## src/rtl/enigma_rotor_step.sv

```systemverilog
// Enigma rotor stepping stage: advances left/middle/right rotor positions per key press and presents
// the right-rotor offset letter through a valid/ready register slice. Optional macro: ENIGMA_DOUBLE_STEP_EN.
module enigma_rotor_step #(
    parameter int LETTERS = 26,
    parameter int NOTCH_R = 21,
    parameter int NOTCH_M = 4
) (
    input  logic       clk,
    input  logic       rst_n,
    input  logic       cfg_load,
    input  logic [4:0] cfg_pos_l,
    input  logic [4:0] cfg_pos_m,
    input  logic [4:0] cfg_pos_r,
    input  logic       in_valid,
    output logic       in_ready,
    input  logic [4:0] in_letter,
    output logic       out_valid,
    input  logic       out_ready,
    output logic [4:0] out_letter,
    output logic [4:0] pos_l,
    output logic [4:0] pos_m,
    output logic [4:0] pos_r,
    output logic       err_invalid
);

    localparam logic [5:0] LETTERS_C = 6'(LETTERS);
    localparam logic [4:0] LAST_C    = 5'(LETTERS - 1);
    localparam logic [4:0] NOTCH_R_C = 5'(NOTCH_R);
    localparam logic [4:0] NOTCH_M_C = 5'(NOTCH_M);

    function automatic logic is_legal(input logic [4:0] v);
        return ({1'b0, v} < LETTERS_C);
    endfunction

    function automatic logic [4:0] sanitize(input logic [4:0] v);
        if (is_legal(v)) begin
            return v;
        end else begin
            return 5'd0;
        end
    endfunction

    function automatic logic [4:0] step_pos(input logic [4:0] p);
        if (p >= LAST_C) begin
            return 5'd0;
        end else begin
            return p + 5'd1;
        end
    endfunction

    // Both operands are already below LETTERS, so one conditional subtraction suffices.
    function automatic logic [4:0] add_mod(input logic [4:0] a, input logic [4:0] b);
        logic [5:0] sum;
        sum = {1'b0, a} + {1'b0, b};
        if (sum >= LETTERS_C) begin
            sum = sum - LETTERS_C;
        end else begin
            sum = sum;
        end
        return sum[4:0];
    endfunction

    logic [4:0] pos_l_q, pos_m_q, pos_r_q;
    logic [4:0] pos_l_d, pos_m_d, pos_r_d;
    logic       out_valid_q, out_valid_d;
    logic [4:0] out_letter_q, out_letter_d;
    logic       err_q, err_d;

    logic       accept_s;
    logic       letter_ok_s;
    logic       step_m_s;
    logic       step_l_s;
    logic [4:0] pos_r_next_s;

    assign in_ready     = !cfg_load && (!out_valid_q || out_ready);
    assign accept_s     = in_valid && in_ready;
    assign letter_ok_s  = is_legal(in_letter);
    assign pos_r_next_s = step_pos(pos_r_q);

`ifdef ENIGMA_DOUBLE_STEP_EN
    // Historical double step: a middle rotor sitting on its notch drags itself and the left rotor along.
    assign step_m_s = (pos_r_q == NOTCH_R_C) || (pos_m_q == NOTCH_M_C);
    assign step_l_s = (pos_m_q == NOTCH_M_C);
`else
    assign step_m_s = (pos_r_q == NOTCH_R_C);
    assign step_l_s = step_m_s && (pos_m_q == NOTCH_M_C);
`endif

    // Next-state for rotor positions, output slice and error pulse.
    always_comb begin
        pos_l_d      = pos_l_q;
        pos_m_d      = pos_m_q;
        pos_r_d      = pos_r_q;
        out_valid_d  = out_valid_q;
        out_letter_d = out_letter_q;
        err_d        = 1'b0;

        if (cfg_load) begin
            pos_l_d = sanitize(cfg_pos_l);
            pos_m_d = sanitize(cfg_pos_m);
            pos_r_d = sanitize(cfg_pos_r);
            err_d   = !is_legal(cfg_pos_l) || !is_legal(cfg_pos_m) || !is_legal(cfg_pos_r);
        end else if (accept_s && letter_ok_s) begin
            pos_r_d = pos_r_next_s;
            if (step_m_s) begin
                pos_m_d = step_pos(pos_m_q);
            end else begin
                pos_m_d = pos_m_q;
            end
            if (step_l_s) begin
                pos_l_d = step_pos(pos_l_q);
            end else begin
                pos_l_d = pos_l_q;
            end
        end else if (accept_s) begin
            err_d = 1'b1;
        end else begin
            err_d = 1'b0;
        end

        if (accept_s && letter_ok_s) begin
            out_valid_d  = 1'b1;
            out_letter_d = add_mod(in_letter, pos_r_next_s);
        end else if (out_valid_q && out_ready) begin
            out_valid_d  = 1'b0;
        end else begin
            out_valid_d  = out_valid_q;
        end
    end

    // State registers with asynchronous clear.
    always_ff @(posedge clk or negedge rst_n) begin
        if (!rst_n) begin
            pos_l_q      <= 5'd0;
            pos_m_q      <= 5'd0;
            pos_r_q      <= 5'd0;
            out_valid_q  <= 1'b0;
            out_letter_q <= 5'd0;
            err_q        <= 1'b0;
        end else begin
            pos_l_q      <= pos_l_d;
            pos_m_q      <= pos_m_d;
            pos_r_q      <= pos_r_d;
            out_valid_q  <= out_valid_d;
            out_letter_q <= out_letter_d;
            err_q        <= err_d;
        end
    end

    assign out_valid   = out_valid_q;
    assign out_letter  = out_letter_q;
    assign pos_l       = pos_l_q;
    assign pos_m       = pos_m_q;
    assign pos_r       = pos_r_q;
    assign err_invalid = err_q;

endmodule

```

## config.mk

```make
export PLATFORM = ihp-sg13g2
export DESIGN_NAME = enigma_rotor_step
export DESIGN_NICKNAME = d
export VERILOG_FILES = /design/src/rtl/enigma_rotor_step.sv
export SDC_FILE = /design/constraint.sdc
export NUM_CORES = 1
export LEC_CHECK = 0
export ABC_CLOCK_PERIOD_IN_PS = 2400
export BUFFER_PORTS_ARGS = -buffer_cell sg13g2_buf_2
export CORE_ASPECT_RATIO = 1.75
export CORE_MARGIN = 17
export CORE_UTILIZATION = 30
export CTS_CLUSTER_SIZE = 4
export DETAILED_ROUTE_END_ITERATION = 10
export GPL_ROUTABILITY_DRIVEN = 0
export PLACE_DENSITY = 0.48
export SETUP_SLACK_MARGIN = 0.3
export SLEW_MARGIN = 30
export SYNTH_ARGS = -nofsm -noshare
export SYNTH_HDL_FRONTEND = slang
export SYNTH_SLANG_ARGS = --single-unit
```

## constraint.sdc

```tcl
create_clock -name clk -period 2.4 [get_ports clk]
set_input_delay 0.6 -clock clk [delete_from_list [all_inputs] [get_ports clk]]
set_output_delay 0.6 -clock clk [all_outputs]
set_load 0.05 [all_outputs]
```

# Word-level counts from Yosys, hierarchy flattened
# Cells that the tools add are included.
[word_totals]
reg_bits = 22
out_inout_bits = 23
word_cells = 60
[classes]
n_addsub = 5
magnitude_cmp = 8
eq_ne = 2
mux = 20
n_reduce_logical = 19
[ops]
columns = ["op", "count"]
rows = [
  ["$mux 5", 15],
  ["$lt 5x5->1 const B", 4],
  ["$add 5x1->5 const B", 3],
  ["$ge 5x5->1 const B", 3],
  ["$reduce_bool 2->1", 4],
  ["$add 5x5->6", 1],
  ["$ge 6x5->1 const B", 1],
  ["$eq 5x3->1 const B", 1],
  ["$eq 5x5->1 const B", 1],
  ["$logic_and 1x1->1", 5],
  ["$logic_not 1->1", 5],
  ["$mux 1", 5],
  ["$sub 5x5->5 const B", 1],
  ["$reduce_and 2->1", 2],
  ["$logic_or 1x1->1", 3],
]

# Longest topological paths before layout
[logic_depth]
word_depth = 7
mapped_depth = 11
mapped_depth_nobuf = 9

# Worst setup path before layout
# Ideal clock, no wire load.
[synth_path]
kind = "input-to-reg"
startpoint = "input out_ready"
endpoint = "register pos_l_q[4] (netlist: pos_l[4])"
arrival_ns = 1.991
t_required_ns = 2.281
path_slack_ns = 0.290
path_stages = 9
n_path_buf = 1
path_cell_list = "inv_1 > a21oi_1 > nand3_1 > buf_1 > nor3_1 > a21oi_1 > nand3b_1 > o21ai_1 > inv_1"
[synth_via]
elab_chain_len = 6
[synth_rtl]
columns = ["element", "line", "text"]
rows = [
  ["start: declaration", "18", "input logic out_ready,"],
  ["$logic_or 1x1->1", "75", "assign in_ready = !cfg_load && (!out_valid_q || out_ready);"],
  ["$logic_and 1x1->1", "75", ""],
  ["net in_ready", "15", "output logic in_ready,"],
  ["$logic_and 1x1->1", "76", "assign accept_s = in_valid && in_ready;"],
  ["$logic_and 1x1->1", "103", "end else if (accept_s && letter_ok_s) begin"],
  ["$reduce_bool 2->1 (no source line)", "-", ""],
  ["$reduce_and 2->1 (no source line)", "-", ""],
  ["end signal: assignment", "141", "pos_l_q <= pos_l_d;"],
  ["end: declaration", "63", "logic [4:0] pos_l_q, pos_m_q, pos_r_q;"],
]
# The timed path passes the listed nets, and every way through them passes these cells.
# A chain may end at the register's enable or synchronous reset.

# Worst setup path after layout
[layout_path]
startpoint = "input in_letter[1]"
endpoint = "register out_letter_q[2] (netlist: out_letter[2])"
[layout_via]
elab_chain_len = 3
[layout_rtl]
columns = ["element", "line", "text"]
rows = [
  ["start: declaration", "16", "input logic [4:0] in_letter,"],
  ["$add 5x5->6", "54", "sum = {1'b0, a} + {1'b0, b};"],
  ["$sub 5x5->5 / $ge 6x5->1 (equally long branches)", "56, 55", ""],
  ["$mux 5", "55", "if (sum >= LETTERS_C) begin"],
  ["end signal: assignment", "145", "out_letter_q <= out_letter_d;"],
  ["end: declaration", "66", "logic [4:0] out_letter_q, out_letter_d;"],
]
# Parallel ways exist; a longest one is shown, timed or not.

==> summary.md <==
| Metric | Value |
|---|---|
| Status | complete, no violations |
| Global-route wire length before repair | roughly 13000 um |
| Clock Path Buffers | 2 |
| # diodes | 0 |
| Congestion Overflow GR | 0 |
| Worst slack at placement | 0.229 ns |
| Worst setup startpoint | in_letter[1] |
| Worst Max-Slew Pin Slew | approximately 0.35 ns |
| CTS tree | built |
| PnR Total Power | 1.39 mW |
| CTS clk-pin slew, worst paths | 0.04 ns |
| Die Height | ~170 um |
| PwrDens | ~360 mW/mm^2 |
| Root Buffer | buf_4 |
| Die area | 0.0198 mm^2 |
| TNS Setup | 0 ns |
| Startpoint Class | input port |
| Period utilization | approximately four fifths |
| TritonCTS Buffers | 5 |
| Area leader, netlist | dfrbpq_1 |
| Worst setup path endpoint | out_letter[2] |
| Top cells by count, synth | o21ai_1, nand2_1, a21oi_1, dfrbpq_1, nor2_1 |
| Post-Place Cells | approximately 320 |
| Worst min path class | flip-flop to flip-flop |
| First-pass iteration count of the detailed router | 4 |
| Crit Path Class | input port to flip-flop |
| Synth unique cells | 28 |
| Flop and latch count out of synthesis | 22 |
| Sequential fraction of the synthesis area | 32.1% |
| Synth area leaders | dfrbpq_1, o21ai_1, a21oi_1 |
| P_leak | 441 nW |
| CP endpoint kind | flip-flop |
| Reg2reg path depth | 11 |
| Residual DRC count | 0 |
| Unrepaired setup endpoints after global routing | false |
| CP arrival | slightly above 2 ns |
| Finished Layout Cells | 323 |
| Peak VDD IR | about 7 mV |
| Hold Vio Cnt, Final | 0 |
| HPWL after DPL | ~7100 um |
| Row count | 36 |
| CORE AREA | 0.0108 mm^2 |
| Via density | roughly 6.3 |
| Largest net degree at the start of global routing | 9 |
| Cells after Synth | around 260 |
| Mapped Avg Cell Area | 12.7 um^2 |
| R2R Path Start | pos_r[0] |
| # fillers | approximately 760 |
| Reg2Reg Capture Point | out_letter[2] |
| Fin. max-slew vios | 0 |
| Final setup vio count | 0 |
| Routed length per instance | between 20 and 30 um |
| Chip width | around 110 um |
| Antenna violations before repair | 0 |
| Routed via count | approximately 2000 |
| Count leader, synth | o21ai_1 |
| Fin nets | between 300 and 400 |
| Netlist area before placement | 0.00336 mm^2 |
| Max-cap viol count | 0 |
| Fmax | 509 MHz |
| Vias in the first global route | 1923 |
| Share of cells above drive strength 1 | a little under a fifth |
| Synthesis Warnings | 1 |
| Post-synth top flop | dfrbpq_1 |
| Critical Path RT | ~2.5 ns |
| Mapped Nets | about 290 |
| Clock sinks | 22 |
| Initial Util | a little under a third |
| Reg-to-reg slack, setup | 0.53 ns |
| CP Max Fanout | 8 |
| Minimum clock period | 1.97 ns |
| Tap Count | 0 |
| DRT iter0 DRCs | around 120 |
| H-tree depth reported by CTS | 2 |
| Area Overhead vs Synth | 15.7% |
| IO Pins | 48 |
| Layout Skew | 0.00490 ns |
| Post-layout worst setup margin | around 0.43 ns |
| Max_slew headroom | 85.9% |
| Clock Latency Late Sink | around 0.20 ns |
| Total Routing Usage GR | just over 6% |
| Antenna viol nets, final | 0 |
| Top-area cell type share of the netlist area | 32.1% |
| Max-fanout violation count | 0 |
| Final wirelength | around 8600 um |
| Port bufs | 47 |
[how the worst min path moves through the flow]
stage,from,endpoint,slack [ns],cells after the start
floorplan,out_letter[2],out_letter[2],0.41,2
global placement,out_letter[2],out_letter[2],0.28,2
detailed placement,out_letter[2],out_letter[2],0.28,2
CTS,out_letter[2],out_letter[2],0.29,2
global route,out_letter[0],out_letter[0],0.31,2
finish,out_letter[0],out_letter[0],0.29,2
[worst max-delay path, cell delays in order]
cell	delay, ns
buf_2	0.11
buf_2	0.14
nor2_1	0.06
nor3_1	0.18
a221oi_1	0.13
a221oi_1	0.17
buf_2	0.12
and3_1	0.14
nor3_2	0.06
nor3_2	0.13
xnor2_1	0.10
o21ai_1	0.08
[layout make-up]
cell class / instances / area [um^2] / area share, %
clock inverters: 2 / 10.9 / 0.280
clock buffers: 5 / 72.6 / 1.87
repair buffers: 66 / 575 / 14.8
inverters: 14 / 76.2 / 1.96
flip-flops and latches: 22 / 1080 / 27.7
multi-input cells: 214 / 2070 / 53.3
[state kept, by name (all words and copies together) (netlist names)]
name	count
err_invalid	1
out_letter	5
out_valid	1
pos_l	5
pos_m	5
pos_r	5
[stage by stage]
step                      hold WS, ns  utilization (%)  instance area [um^2]
after floorplan                 0.408                -                  3360
after global placement          0.277             35.0                  3790
after detailed placement        0.279             35.0                  3790
after CTS                       0.292             35.7                  3880
after global routing            0.312             35.8                  3880
final                           0.288             35.8                  3880
[power breakdown]
group / switching (mW) / total [mW] / internal, mW
clock: 0.0895 / 0.169 / 0.0795
combinational: 0.364 / 0.553 / 0.189
sequential: 0.0568 / 0.664 / 0.607
[logic make-up (layout without fill, tap and decap cells)]
logic type	after synthesis	after routing	synth area share (%)
buffers and inverters	28	87	6.33
AND/OR/NAND/NOR	115	115	30.2
AO/OA/AOI/OAI	85	85	24.9
flip-flops	22	22	32.1
XOR/XNOR	10	10	4.32
multiplexers	4	4	2.16
[repair_timing]
| action | in CTS | in global routing |
|---|---|---|
| setup buffers | 0 | 1 |
| gates resized for setup | 0 | 0 |
| endpoints found under the setup margin | 0 | 2 |
| hold buffers | 0 | 0 |
[placed cells by master (no fill, tap or decap), drive strengths merged, types with 10 or more instances in the layout]
cell    instances
buf            71
o21ai          41
nand2          27
dfrbpq         22
a21oi          22
nor2           21
inv            16
nand3          14
a22oi          13
nor2b          11
and2           10
[layer usage]
layer | track usage, % | wire length (um)
Metal5 | 0 | 0
Metal4 | 0.455 | 393
Metal2 | 17.3 | 5170
Metal3 | 7.45 | 3020
Power figures use the tool's default switching activity.
